`config.mk`:
```
export PLATFORM = ihp-sg13g2
export DESIGN_NAME = hazard_forward_unit
export DESIGN_NICKNAME = d
export VERILOG_FILES = /design/src/rtl/hazard_forward_unit.sv
export SDC_FILE = /design/constraint.sdc
export NUM_CORES = 1
export LEC_CHECK = 0
export BUFFER_PORTS_ARGS = -buffer_cell sg13g2_buf_4
export CORE_UTILIZATION = 30
export CTS_CLUSTER_DIAMETER = 200
export DETAILED_ROUTE_END_ITERATION = 16
export PLACE_DENSITY = 0.58
export SKIP_CTS_REPAIR_TIMING = 1
export SYNTH_ARGS = -nofsm -noshare
export SYNTH_HDL_FRONTEND = slang
export SYNTH_SLANG_ARGS = --single-unit
```
`constraint.sdc`:
```
create_clock -name clk -period 0.9 [get_ports clk]
set_input_delay 0.09 -clock clk [delete_from_list [all_inputs] [get_ports clk]]
set_output_delay 0.09 -clock clk [all_outputs]
set_load 0.005 [all_outputs]
```
`src/rtl/hazard_forward_unit.sv`:
```
// hazard_forward_unit: EX operand forwarding selects, load-use / multiply
// scoreboard / multiply structural stall detection, and a single-entry
// latency tracker for the multi-cycle multiplier.
// Optional build macro HFU_WB_BYPASS_EN: enables the WB->ID regfile bypass
// selects fwd_id_rs / fwd_id_rt (tied 0 otherwise).
module hazard_forward_unit #(
   parameter int REG_AW  = 5,
   parameter int MUL_LAT = 4,
   parameter int CNT_W   = 4
) (
   input  logic              clk,
   input  logic              rst_n,
   input  logic [REG_AW-1:0] id_rs,
   input  logic [REG_AW-1:0] id_rt,
   input  logic              id_uses_rs,
   input  logic              id_uses_rt,
   input  logic              id_is_mul,
   input  logic [REG_AW-1:0] ex_rs,
   input  logic [REG_AW-1:0] ex_rt,
   input  logic [REG_AW-1:0] ex_rd,
   input  logic              ex_alusrc,
   input  logic              ex_memrd,
   input  logic              ex_mul_start,
   input  logic [REG_AW-1:0] mem_rd,
   input  logic              mem_regwr,
   input  logic [REG_AW-1:0] wb_rd,
   input  logic              wb_regwr,
   output logic [1:0]        fwd_a,
   output logic [1:0]        fwd_b,
   output logic              fwd_id_rs,
   output logic              fwd_id_rt,
   output logic              stall_if_id,
   output logic              bubble_id_ex,
   output logic              mul_busy,
   output logic              mul_wb_valid,
   output logic [REG_AW-1:0] mul_wb_rd
);

   typedef enum logic {IDLE = 1'b0, BUSY = 1'b1} state_t;

   state_t            state;
   logic [CNT_W-1:0]  cnt;
   logic [REG_AW-1:0] sb_rd;
   logic              mem_hit_a, wb_hit_a, mem_hit_b, wb_hit_b;
   logic              ld_use_haz, sb_haz, st_haz;

   assign mem_hit_a = mem_regwr && (mem_rd != '0) && (mem_rd == ex_rs);
   assign wb_hit_a  = wb_regwr  && (wb_rd  != '0) && (wb_rd  == ex_rs);
   assign mem_hit_b = mem_regwr && (mem_rd != '0) && (mem_rd == ex_rt);
   assign wb_hit_b  = wb_regwr  && (wb_rd  != '0) && (wb_rd  == ex_rt);

   // EX operand selects; EX/MEM holds the younger value so it beats MEM/WB
   always_comb begin
      fwd_a = 2'b00;
      if (mem_hit_a)     fwd_a = 2'b10;
      else if (wb_hit_a) fwd_a = 2'b11;
      fwd_b = 2'b00;
      if (ex_alusrc)      fwd_b = 2'b01;
      else if (mem_hit_b) fwd_b = 2'b10;
      else if (wb_hit_b)  fwd_b = 2'b11;
   end

`ifdef HFU_WB_BYPASS_EN
   // Regfile writes late in the cycle, so a same-cycle WB write must bypass to ID
   assign fwd_id_rs = wb_regwr && (wb_rd != '0) && (wb_rd == id_rs) && id_uses_rs;
   assign fwd_id_rt = wb_regwr && (wb_rd != '0) && (wb_rd == id_rt) && id_uses_rt;
`else
   assign fwd_id_rs = 1'b0;
   assign fwd_id_rt = 1'b0;
`endif

   assign mul_busy     = (state == BUSY);
   assign mul_wb_valid = mul_busy && (cnt == '0);
   assign mul_wb_rd    = mul_wb_valid ? sb_rd : '0;

   // Hazard detection; sb_rd == 0 means the multiply targets r0 and blocks nothing
   always_comb begin
      ld_use_haz = ex_memrd && (ex_rd != '0) &&
                   ((id_uses_rs && (id_rs == ex_rd)) || (id_uses_rt && (id_rt == ex_rd)));
      sb_haz     = mul_busy && (sb_rd != '0) &&
                   ((id_uses_rs && (id_rs == sb_rd)) || (id_uses_rt && (id_rt == sb_rd)));
      st_haz     = id_is_mul && mul_busy && ((cnt != '0) || ex_mul_start);
   end

   assign stall_if_id  = ld_use_haz || sb_haz || st_haz;
   assign bubble_id_ex = stall_if_id;

   // Multiply tracker: issue from IDLE, count down, re-issue allowed only on completion
   always_ff @(posedge clk or negedge rst_n) begin
      if (!rst_n) begin
         state <= IDLE;
         cnt   <= '0;
         sb_rd <= '0;
      end else begin
         case (state)
            IDLE: begin
               if (ex_mul_start) begin
                  state <= BUSY;
                  cnt   <= CNT_W'(MUL_LAT - 1);
                  sb_rd <= ex_rd;
               end
            end
            BUSY: begin
               if (cnt != '0) begin
                  // issue while counting is illegal and dropped
                  cnt <= cnt - CNT_W'(1);
               end else if (ex_mul_start) begin
                  cnt   <= CNT_W'(MUL_LAT - 1);
                  sb_rd <= ex_rd;
               end else begin
                  state <= IDLE;
               end
            end
            default: state <= IDLE;
         endcase
      end
   end

endmodule

```
`ihp-sg13g2_excerpts/config.mk`:
```
# Excerpt of ihp-sg13g2/config.mk
# A value set with ?= is a default, which the design's own settings replace.
export DONT_USE_CELLS += \
sg13g2_lgcp_1 \
sg13g2_sighold \
sg13g2_slgcp_1 \
sg13g2_dfrbp_2
export IO_PLACER_V ?= Metal2
export IO_PLACER_H ?= Metal3
export MIN_ROUTING_LAYER    ?= Metal2
export MAX_ROUTING_LAYER    ?= Metal5
```
`ihp-sg13g2_excerpts/tech.lef`:
```
# Excerpt of ihp-sg13g2/lef/sg13g2_tech.lef
LAYER Metal1
  TYPE ROUTING ;
  DIRECTION HORIZONTAL ;
  PITCH 0.42 ;
  WIDTH 0.16 ;
END Metal1
LAYER Metal2
  TYPE ROUTING ;
  DIRECTION VERTICAL ;
  PITCH 0.48 ;
  WIDTH 0.20 ;
END Metal2
LAYER Metal3
  TYPE ROUTING ;
  DIRECTION HORIZONTAL ;
  PITCH 0.42 ;
  WIDTH 0.20 ;
END Metal3
LAYER Metal4
  TYPE ROUTING ;
  DIRECTION VERTICAL ;
  PITCH 0.48 ;
  WIDTH 0.20 ;
END Metal4
LAYER Metal5
  TYPE ROUTING ;
  DIRECTION HORIZONTAL ;
  PITCH 0.42 ;
  WIDTH 0.20 ;
END Metal5
# Excerpt of ihp-sg13g2/lef/sg13g2_stdcell.lef
SITE CoreSite
  CLASS CORE ;
  SIZE 0.48 BY 3.78 ;
END CoreSite
```
`ihp-sg13g2_excerpts/setRC.tcl`:
```
# Excerpt of ihp-sg13g2/setRC.tcl
# Resistance in kohm and capacitance in pF, per um of wire. Final timing uses extracted values instead.
set_layer_rc -layer Metal2 -resistance 2.53519E-03 -capacitance 1.69121E-04
set_layer_rc -layer Metal3 -resistance 1.54329E-03 -capacitance 1.82832E-04
set_layer_rc -layer Metal4 -resistance 6.31424E-04 -capacitance 1.66454E-04
set_layer_rc -layer Metal5 -resistance 6.84051E-04 -capacitance 8.57431E-05
set_wire_rc -signal -resistance 2.07259E-03 -capacitance 1.73072E-04
set_wire_rc -clock -resistance 2.48603E-03 -capacitance 1.44812E-04
```
`ihp-sg13g2_excerpts/cells.lib`:
```
/* Excerpt of the cell library that the flow read, with its values unchanged. It holds, for a
   selection of cell families, the type with the most total area after synthesis of run 1. It also
   covers part of the worst setup path after layout of run 1. Delay tables are given for some arcs
   of that path. Where several tables fit an arc's edges, the slowest sets its delay; tables that
   set no delay on this path are left out. The other tables are samples, cut to their first index
   points. Everything else is left out. */
/* ihp-sg13g2/lib/sg13g2_stdcell_typ_1p20V_25C.lib */
library (sg13g2_stdcell_typ_1p20V_25C) {
  delay_model : table_lookup;
  capacitive_load_unit (1,pf);
  leakage_power_unit : "1pW";
  time_unit : "1ns";
  voltage_unit : "1V";
  nom_temperature : 25;
  nom_voltage : 1.2;
  operating_conditions (sg13g2_stdcell_typ_1p20V_25C) {
    process : 1;
    temperature : 25;
    voltage : 1.2;
  }
  lu_table_template (TIMING_DELAY_7x7ds1) {
    variable_1 : input_net_transition;
    variable_2 : total_output_net_capacitance;
  }
  power_lut_template (passive_POWER_7x1ds1) {
    variable_1 : input_transition_time;
  }
  cell (sg13g2_a21oi_1) {
    area : 9.072;
    pin (Y) {
      direction : "output";
      function : "!((A1*A2)+B1)";
      timing () {
        related_pin : "A2";
        timing_sense : negative_unate;
        timing_type : combinational;
        cell_rise (TIMING_DELAY_7x7ds1) {
          index_1 ("0.0186, 0.0966, 0.174, 0.3294, 0.6408, 1.263, 2.5074");
          index_2 ("0.001, 0.0234, 0.039, 0.0648, 0.108, 0.18, 0.3");
          values ( \
            "0.0549455, 0.186451, 0.276798, 0.42621, 0.675843, 1.09195, 1.7847", \
            "0.0831245, 0.219637, 0.310125, 0.459486, 0.709508, 1.12567, 1.81979", \
            "0.100136, 0.247476, 0.338835, 0.488364, 0.738427, 1.15533, 1.84734", \
            "0.12236, 0.296557, 0.393826, 0.546295, 0.796906, 1.21322, 1.90683", \
            "0.149599, 0.375366, 0.487611, 0.654506, 0.914106, 1.33362, 2.02739", \
            "0.180584, 0.486707, 0.627909, 0.826543, 1.11728, 1.56075, 2.26428", \
            "0.221985, 0.635455, 0.826465, 1.08257, 1.43728, 1.94731, 2.70578" \
          );
        }
      }
    }
    pin (A1) {
      direction : "input";
      capacitance : 0.00301392;
    }
    pin (A2) {
      direction : "input";
      capacitance : 0.00304949;
    }
    pin (B1) {
      direction : "input";
      capacitance : 0.00287829;
    }
  }
  cell (sg13g2_dfrbpq_1) {
    area : 48.9888;
    cell_leakage_power : 510.516;
    pin (Q) {
      direction : "output";
      function : "IQ";
    }
    pin (CLK) {
      direction : "input";
      capacitance : 0.00276968;
      internal_power () {
        rise_power (passive_POWER_7x1ds1) {
          index_1 ("0.0186, 0.0966, 0.174");
          values ( \
            "0.0110468, 0.0106605, 0.0106869" \
          );
        }
      }
    }
    pin (D) {
      direction : "input";
      capacitance : 0.00141962;
    }
    pin (RESET_B) {
      direction : "input";
      capacitance : 0.00508666;
    }
    ff (IQ,IQN) {
      clear : "RESET_B'";
      clocked_on : "CLK";
      next_state : "D";
    }
  }
  cell (sg13g2_mux2_1) {
    area : 18.144;
    cell_leakage_power : 246.339;
    pin (X) {
      direction : "output";
      function : "(!S*A0)+(S*A1)";
    }
    pin (A0) {
      direction : "input";
      capacitance : 0.00278055;
    }
    pin (A1) {
      direction : "input";
      capacitance : 0.00288461;
    }
    pin (S) {
      direction : "input";
      capacitance : 0.00505031;
    }
  }
  cell (sg13g2_nand3_1) {
    area : 9.072;
    cell_leakage_power : 87.1848;
    pin (Y) {
      direction : "output";
      function : "!(A*B*C)";
    }
    pin (A) {
      direction : "input";
      capacitance : 0.00287977;
    }
    pin (B) {
      direction : "input";
      capacitance : 0.00300949;
    }
    pin (C) {
      direction : "input";
      capacitance : 0.00297917;
    }
  }
  cell (sg13g2_xor2_1) {
    area : 14.5152;
    cell_leakage_power : 184.817;
    pin (X) {
      direction : "output";
      function : "(A^B)";
      timing () {
        related_pin : "A";
        timing_sense : positive_unate;
        timing_type : combinational;
        when : "!B";
        cell_fall (TIMING_DELAY_7x7ds1) {
          index_1 ("0.0186, 0.0966, 0.174, 0.3294, 0.6408, 1.263, 2.5074");
          index_2 ("0.001, 0.0234, 0.039, 0.0648, 0.108, 0.18, 0.3");
          values ( \
            "0.0876569, 0.14919, 0.184604, 0.242274, 0.338195, 0.498148, 0.764441", \
            "0.116582, 0.179129, 0.214719, 0.272396, 0.368409, 0.528318, 0.794548", \
            "0.136023, 0.200303, 0.236138, 0.293985, 0.390034, 0.549977, 0.81617", \
            "0.163493, 0.231387, 0.267732, 0.325972, 0.422253, 0.582286, 0.848592", \
            "0.200369, 0.275194, 0.312101, 0.370525, 0.467085, 0.627113, 0.893646", \
            "0.24492, 0.331652, 0.371307, 0.431074, 0.527331, 0.686868, 0.953072", \
            "0.297372, 0.403567, 0.447461, 0.510673, 0.610219, 0.771022, 1.03849" \
          );
        }
      }
    }
    pin (A) {
      direction : "input";
      capacitance : 0.00574527;
    }
    pin (B) {
      direction : "input";
      capacitance : 0.00513561;
    }
  }
}
```
[Word level (Yosys, flattened, before mapping)]
Cells that the tools add are included.
Widths: inputs -> output; s select.
Storage, ports and cells
  register bits: 10
Cells by class
  add/sub/neg operators: 1
  eq/ne operators: 9
  mux-type cells: 15
  bitwise gates (word level): 1
  reductions and logical operators: 28
Operators with widths (count)
  $eq 5x5->1: 8
  $reduce_bool 5->1: 4
  $logic_and 1x1->1: 17
  $mux 5: 3
  $mux 2: 5
  $pmux 5 s2: 1
  $mux 4: 2
  $pmux 4 s2: 1
  $logic_or 1x1->1: 5
  $logic_not 4->1: 1
  $reduce_bool 4->1: 1
  $sub 4x1->4 const B: 1
  $mux 1: 2
  $ne 2x2->1 const B: 1
  $pmux 1 s2: 1
  $not 1->1: 1

[Logic depth before layout (Yosys ltp)]
Gate-level depths: netlist of run 1.
  depth after elaboration: 6
  mapped depth: 6

[Worst setup path before layout of run 1]
OpenSTA, ideal clock, no wires.
  kind: register -> output
  start: register sb_rd[0]
  end: output stall_if_id
  data arrival time: 0.789 ns
  setup slack: 0.021 ns
  stages on the path, launching flop included: 7
  path buffers: 1
  cell sequence: dfrbpq_1 xor2_1 nor4_1 nand3_1 a21oi_1 or3_1 buf_1
On the way
  cells in the longest elaborated chain, start to end: 6
  elaborated cells between the ends (all ways): 10
  those cells by class: 2 x eq/ne; 8 x reduce/logical
Ends and longest elaborated chain
  from (decl): RTL line 43  | logic [REG_AW-1:0] sb_rd;
  from (signal assigned): RTL line 100  | sb_rd <= ex_rd;
  from (signal assigned): RTL line 109  | sb_rd <= ex_rd;
  $eq 5x5->1: RTL line 81  | ((id_uses_rs && (id_rs == sb_rd)) || (id_uses_rt && (id_rt == sb_rd)));
  $logic_and 1x1->1: RTL line 81
  $logic_or 1x1->1: RTL line 81
  $logic_and 1x1->1 (*): RTL line 80  | sb_haz = mul_busy && (sb_rd != '0) &&
  $logic_or 1x1->1 (*) (2 in a row): RTL line 85  | assign stall_if_id = ld_use_haz || sb_haz || st_haz;
  to (decl): RTL line 32  | output logic stall_if_id,
Every way passes the cells marked *; elsewhere a longest branch is shown, timed or not.

[Final worst setup path of run 1]
  start: register sb_rd[3]
  end: output bubble_id_ex
On the way
  cells in the longest elaborated chain, start to end: 6
  elaborated cells between the ends (all ways): 10
  those cells by class: 2 x eq/ne; 8 x reduce/logical
Ends and longest elaborated chain
  $eq 5x5->1: RTL line 81
  $logic_and 1x1->1: RTL line 81
  $logic_or 1x1->1: RTL line 81
  $logic_and 1x1->1 (*): RTL line 80
  $logic_or 1x1->1 (*) (2 in a row): RTL line 85
  to (decl): RTL line 33  | output logic bubble_id_ex,
Marks and branches as above.

[Use of the excerpt's cells after synthesis of run 1]
Instances and area
  dfrbpq_1: count 10, area of all instances 489.9 µm²
  xor2_1: count 27, area of all instances 391.9 µm²
  mux2_1: count 5, area of all instances 90.7 µm²
  nand3_1: count 9, area of all instances 81.6 µm²
  a21oi_1: count 7, area of all instances 63.5 µm²
  other types (19): count 65, area of all instances 702.1 µm²
  all cells: count 123, area of all instances 1819.8 µm²

[Worst setup path after layout of run 1, arc by arc]
Loads are pin plus wire capacitance. Wire resistance can move a delay away from a plain table lookup.
Start of the path
  kind: register -> output
  clock arrival at the launching flip-flop: 0.1611 ns
Arcs
  dfrbpq_2: pins CLK to Q, edges rise to fall, wire delay to the input 0.0000 ns, slew at the input 0.0366 ns, output load 0.0248 pF, cell delay 0.2077 ns
  xor2_1: pins A to X, edges fall to fall, wire delay to the input 0.0003 ns, slew at the input 0.0504 ns, output load 0.0064 pF, cell delay 0.1144 ns
  nor4_2: pins B to Y, edges fall to rise, wire delay to the input 0.0000 ns, slew at the input 0.0593 ns, output load 0.0036 pF, cell delay 0.1352 ns
  nand3_1: pins A to Y, edges rise to fall, wire delay to the input 0.0000 ns, slew at the input 0.0961 ns, output load 0.0103 pF, cell delay 0.1307 ns
  a21oi_1: pins A2 to Y, edges fall to rise, wire delay to the input 0.0002 ns, slew at the input 0.1137 ns, output load 0.0049 pF, cell delay 0.1110 ns
  or3_1: pins A to X, edges rise to rise, wire delay to the input 0.0001 ns, slew at the input 0.0731 ns, output load 0.0120 pF, cell delay 0.1265 ns
  buf_4: pins A to X, edges rise to rise, wire delay to the input 0.0002 ns, slew at the input 0.0592 ns, output load 0.0076 pF, cell delay 0.0980 ns
At the end point
  data arrival time: 1.0853 ns
  required time: 0.8100 ns
  setup slack: -0.2753 ns

==> results of run 1 <==
## layout by cell type (no fill, tap or decap), types with 5 or more instances in the layout
| master | count |
|---|---|
| buf_4 | 57 |
| buf_1 | 35 |
| xor2_1 | 27 |
| xnor2_1 | 13 |
| nand3_1 | 9 |
| nor4_2 | 7 |
| a21oi_1 | 7 |
| nand2_1 | 6 |
| dfrbpq_2 | 6 |
| o21ai_1 | 5 |
| and2_1 | 5 |
| mux2_1 | 5 |
## metal layers
| metal | vias to the layer above | GRT usage [%] |
|---|---|---|
| Metal1 | 625 | - |
| Metal2 | 511 | 13.9 |
| Metal5 | - | 0 |
| Metal4 | 0 | 0 |
| Metal3 | 12 | 9.04 |
## final cells by class
class	instances	area, sq um
Fill cell	330	2740
Clock buffer	3	43.5
Sequential cell	10	501
Inverter	2	10.9
Multi-Input combinational cell	105	1330
Tie cell	2	14.5
Timing Repair Buffer	97	1200
## flip-flops by register name, indices dropped and copies added (netlist names)
name and count:
sb_rd 5, cnt 4, mul_busy 1
## cells by family (layout without fill, tap and decap cells)
kind of cell,after synthesis,after routing
AO/OA/AOI/OAI,14,14
multiplexers,5,5
other,1,2
AND/OR/NAND/NOR,46,46
XOR/XNOR,40,40
flip-flops,10,10
buffers and inverters,7,102
## critical path, cell delays in order (launching register included)
cell and delay, ps:
dfrbpq_2 210, xor2_1 110, nor4_2 140, nand3_1 130
a21oi_1 110, or3_1 130, buf_4 100
## cell usage after synthesis
| cell | count | area, sq um |
|---|---|---|
| dfrbpq_1 | 10 | 490 |
| or3_1 | 1 | 12.7 |
| a21o_1 | 1 | 12.7 |
| buf_1 | 5 | 36.3 |
| nand2b_1 | 3 | 27.2 |
| xnor2_1 | 13 | 189 |
| nor2_1 | 2 | 14.5 |
| and3_1 | 1 | 12.7 |
| and2_1 | 6 | 54.4 |
| or4_1 | 4 | 58.1 |
| nand2_1 | 6 | 43.5 |
| nand3_1 | 9 | 81.6 |
| xor2_1 | 27 | 392 |
| nor4_1 | 7 | 76.2 |
| a21oi_1 | 7 | 63.5 |
| a22oi_1 | 1 | 10.8 |
| inv_1 | 2 | 10.9 |
| nor3_1 | 3 | 27.2 |
| tielo | 1 | 7.26 |
| nor2b_1 | 1 | 9.07 |
| o21ai_1 | 5 | 45.4 |
| nand2_2 | 1 | 10.9 |
| mux2_1 | 5 | 90.7 |
| nor4_2 | 2 | 43.5 |
## how the worst max path moves through the flow
stage / start / end / slack [ps] / depth (start not counted)
6_report: sb_rd[3] / bubble_id_ex / -280 / 6
5_1_grt: sb_rd[3] / bubble_id_ex / -330 / 6
4_1_cts: sb_rd[1] / bubble_id_ex / -310 / 6
3_5_place_dp: sb_rd[1] / bubble_id_ex / -120 / 6
3_3_place_gp: sb_rd[1] / bubble_id_ex / -90 / 6
2_1_floorplan: sb_rd[0] / stall_if_id / 20 / 6
## power by group
group	internal, W	switching [W]
sequential	0.000857	0.000113
combinational	0.000726	0.000499
clock	0.000122	0.0000828
## metrics by stage
step | setup slack, ps | std cells | setup TNS [ps] | utilization (%)
floorplan | 20.7 | 124 | 0 | -
global placement | -91.8 | 211 | -331 | 49.2
detailed placement | -123 | 211 | -398 | 49.2
CTS | -308 | 214 | -1370 | 50.0
global route | -334 | 219 | -2090 | 53.2
finish | -275 | 219 | -971 | 53.2
==> impl_results.md, run 1 <==
* Status: finished with violations
* Violations in the final reports: setup timing
* Worst reg2reg path depth at 4
* # port buffers at 57
* Final nets at 266
* Remaining Overflow, GRT at 0
* Number of tap cells inserted at 0
* Number of antenna violations at the first check in global routing at 0
* Largest family of logic cells by synthesized area: XOR/XNOR gates
* Transition at the pin with the smallest max-transition slack at 173 ps
* Final-layout worst hold slack at 104 ps
* Kind of end point of the critical path: output port
* Worst supply voltage drop on vdd at 3.03 mV
* Via count of the first global-routing pass at 1248
* Final setup margin at -275 ps
* Fraction of final layout cells sized beyond drive strength 1 at 36.5%
* WL/cell at 24.4 microns
* Static leakage at 197 nW
* Final HPWL DP at 4.72 mm
* Compound-Gate Fraction of Synth Area at 7.28%
* Final setup skew at 0.100 ps
* Number of primary I/O pins at 60
* Crit Path Max Fanout at 4
* Number of sinks driven by the clock tree at 10
* Metal4 wire length at 45 microns
* Vias post-DR at 1148
* XOR/XNOR share of the synthesized area at 31.9%
* Setup-violating endpoint count in the final report at 11
* Sequential element share of the synthesized area at 26.9%
* Row count at 20
* Syn avg cell area at 14.8 sq um
* Final number of max-transition violations at 0
* Post-Synthesis Cells at 123
* P per Cell Area at 773 nW/um^2
* Initial cell density of the core at 31.1%
* Highest metal layer with signal wires: Metal4
* Cell at the root of the clock tree: buf_4
* Maximum number of pins on one net before global-route repair at 9
* Power after layout at 0.00240 W
* Max_slew headroom at 93.1%
* Synth Cell Area at 1820 sq um
* Unrepaired setup endpoints after global routing: yes
* Total number of H-tree levels at 1
* Flops & latches, synth at 10
* Max-Cap Viols at 0
* Iter 0 DRT Violations at 38
* Final cell area excluding filler cells at 3110 sq um
* Pins over their fanout limit at 0
* Total DRC errors in the routed layout at 0
* Register-to-register path setup slack at 20 ps
* Proportion of synthesized area in mux cells at 4.99%
* Global-route wire length before repair at 7.86 mm
* Overall routed net length at 5.34 mm
* Worst EP required at 810 ps
* Hold Path Class: in2async
* Count of endpoints failing hold in the final timing report at 0
* Antenna cells at 0
* Detail-routed via count per cell at 5.24
* Number of library cell types mapped by synthesis at 24
* Clk Latency, worst-skew pair at 160 ps
* Number of buffers inserted during clock tree synthesis at 3
* Core area at 5840 sq um
* Endpoint arrival time on the critical path at 1090 ps
* Worst Setup Start Kind: flop
* Clock slew at the register clock pins of the worst setup and hold paths at 40 ps
* Worst reg2reg path startpoint: cnt[3]
* Number of nets still failing antenna checks after routing at 0
* Capture point of the worst reg-to-reg path: sb_rd[1]
* RePlAce Congestion at 0.585
* TritonCTS clock tree: done
* Category of the critical setup timing path: reg2out
* Die boundary width at 113 microns
* Metal2 wire length at 2.72 mm
* Area overhead of the layout relative to synthesis at 70.7%
* Total routing resource utilization after global routing at 5.59%
* Tcrit/Tclk final at 131%
* Die boundary height at 113 microns
* Number of detailed-routing iterations run before antenna repair at 4
* Clock buffer depth at 2
* Count of warnings emitted by yosys at 1
* Top achievable clock speed at 0.851 GHz
* Final critical path time including I/O delays and setup at 1180 ps
* Placed cell areas at 2880 sq um
* Synthesized-area fraction occupied by and/or/nand/nor cells at 25.9%
* Area enclosed by the die boundary at 12700 sq um
* Detailed-routed wire length on Metal3 at 2.57 mm
Power figures use the tool's default switching activity.
==> run 2: changes to the inputs <==
--- a/config.mk
+++ b/config.mk
@@ -10,5 +10,5 @@
 export CTS_CLUSTER_DIAMETER = 200
 export DETAILED_ROUTE_END_ITERATION = 16
-export PLACE_DENSITY = 0.58
+export PLACE_DENSITY = 0.56
 export SKIP_CTS_REPAIR_TIMING = 1
 export SYNTH_ARGS = -nofsm -noshare
==> constraint.sdc (replaced) <==
create_clock -name clk -period 1.1 [get_ports clk]
set_input_delay 0.11 -clock clk [delete_from_list [all_inputs] [get_ports clk]]
set_output_delay 0.11 -clock clk [all_outputs]
set_load 0.02 [all_outputs]
==> run 2 against run 1 <==
  * Combinational power shrank 30%
  * Cell count shrank 16%
  * Worst hold slack gained 34 ps
  * Sequential share of layout area grew 2.1 points
  * First-iteration DRC count grew 7.9%
  * Final area shrank 12%
  * The flow still finishes with violations (setup timing)
  * Highest routed layer unchanged
  * Via count shrank 14%
==> impl_results.md, run 2 (same netlist as run 1, synthesis figures left out) <==
* Max-Cap Viols at 0
* Number of primary I/O pins at 60
* Number of tap cells inserted at 0
* Total DRC errors in the routed layout at 0
* Clk Latency, worst-skew pair at 160 ps
* Unrepaired setup endpoints after global routing: yes
* Ordered list of cells on the worst path: xor2_1 -> nor4_2 -> nand3_1 -> a21oi_1 -> or3_1 -> buf_4
* Most common library cell in the layout ignoring fill and taps: buf_4
* Number of antenna violations at the first check in global routing at 0
* Final critical path time including I/O delays and setup at 1180 ps
* Count of endpoints failing hold in the final timing report at 0
* Worst supply voltage drop on vdd at 3.82 mV
* Detail-routed via count per cell at 5.38
* Core area at 5840 sq um
* Hold Path Class: in2async
* Row count at 20
* Antenna cells at 0
* Overall routed net length at 4.80 mm
* Destination of the critical timing path: stall_if_id
* Max reg flops at 5
* # port buffers at 57
* Clock buffer depth at 2
* Kind of end point of the critical path: output port
* RePlAce Congestion at 0.578
* Maximum number of pins on one net before global-route repair at 8
* Cell at the root of the clock tree: buf_4
* Final number of max-transition violations at 0
* TritonCTS clock tree: done
* Maximum cell stage delay along the critical path at 210 ps
* Register-to-register path setup slack at 200 ps
* Most flop-heavy register: sb_rd
* Fraction of final layout cells sized beyond drive strength 1 at 39.1%
* Setup-violating endpoint count in the final report at 2
* Remaining Overflow, GRT at 0
* Number of sinks driven by the clock tree at 10
* Total negative slack for setup checks at -161 ps
* Final setup margin at -80.8 ps
* Endpoint arrival time on the critical path at 1070 ps
* Number of buffers inserted during clock tree synthesis at 3
* Fill cell count at 356
* P per Cell Area at 674 nW/um^2
* Tcrit/Tclk final at 107%
* Die boundary width at 113 microns
* Final setup skew at 0.971 ps
* Die boundary height at 113 microns
* Final HPWL DP at 4.32 mm
* Category of the critical setup timing path: reg2out
* Transition at the pin with the smallest max-transition slack at 225 ps
* Area enclosed by the die boundary at 12700 sq um
* Clock slew at the register clock pins of the worst setup and hold paths at 40 ps
* Total routing resource utilization after global routing at 5.04%
* Initial cell density of the core at 31.1%
* Worst EP required at 990 ps
* Worst Setup Start Kind: flop
* Total number of H-tree levels at 1
* Static leakage at 215 nW
* Iter 0 DRT Violations at 41
* Metal4 wire length at 11 microns
* Final-layout worst hold slack at 138 ps
* Crit Path Max Fanout at 5
* Violations in the final reports: setup timing
* Final nets at 231
* Worst reg2reg path depth at 4
* Pins over their fanout limit at 0
* Global-route wire length before repair at 6.99 mm
* Most frequent cells in the layout: 60 x buf_4, 27 x xor2_1, 13 x xnor2_1, 9 x nand3_1, 7 x a21oi_1
* Vias post-DR at 990
* Detailed-routed wire length on Metal3 at 2.09 mm
* Area overhead of the layout relative to synthesis at 50.2%
* Number of nets still failing antenna checks after routing at 0
* WL/cell at 26.1 microns
* Via count of the first global-routing pass at 1053
* Number of detailed-routing iterations run before antenna repair at 4
* Startpoint of the worst setup timing path: sb_rd[1]
* Metal2 wire length at 2.70 mm
* Status: finished with violations
* Capture point of the worst reg-to-reg path: sb_rd[3]
* Max_slew headroom at 91.0%
* Cell type of the slowest stage on the worst timing path: dfrbpq_2
* Worst reg2reg path startpoint: cnt[1]
* Top achievable clock speed at 0.847 GHz
run 2: cell types whose count changed in the layout (fill, tap and decap cells not counted), sizes merged:
cell  previous run  this run
buf            100        65
run 2: worst min-delay path by stage:
stage	from	to	slack (ps)	cells past startpoint
floorplan	rst_n	cnt[0]	210	0
global placement	cnt[3]	cnt[3]	300	2
detailed placement	rst_n	cnt[1]	310	1
CTS	rst_n	cnt[1]	140	1
global route	rst_n	cnt[1]	130	1
finish	rst_n	cnt[1]	140	1
run 2: per-stage QoR:
stage	worst slack, ps	total power, W	instances	util, %	cell area [sq um]
after floorplan	87.7	0.00128	124	-	1830
after global placement	43.4	0.00164	180	45.3	2650
after detailed placement	-14.9	0.00164	180	45.3	2650
after CTS	-124	0.00181	183	46.1	2690
after global routing	-200	0.00196	184	46.8	2730
final	-80.8	0.00184	184	46.8	2730
run 2: critical path, delay by kind of cell (launching register included):
family,cells,cell delay (ps)
AOI/OAI and AO/OA,1,90
xor gates and xnor gates,1,120
buffers and inverters,1,110
DFF,1,210
and+or+nand+nor,3,370
run 2: where the power goes:
| part | internal, W | total (W) | switching, W |
|---|---|---|---|
| clock | 0.0000997 | 0.000167 | 0.0000669 |
| sequential | 0.000698 | 0.000810 | 0.000112 |
| combinational | 0.000479 | 0.000866 | 0.000386 |
run 2: routing by layer:
metal	track usage [%]	up-vias	part of all wire, %
Metal1	-	553	-
Metal5	0	-	0
Metal4	0	0	0.23
Metal3	7.17	4	44
Metal2	13.8	433	56
run 2: final cells by class:
class	count	area, sq um	area share (%)
multi-input combinational	105	1300	47.6
sequential	10	499	18.2
inverter	2	10.9	0.398
timing repair buffer	62	864	31.6
clock buffer	3	43.5	1.59
tie	2	14.5	0.531
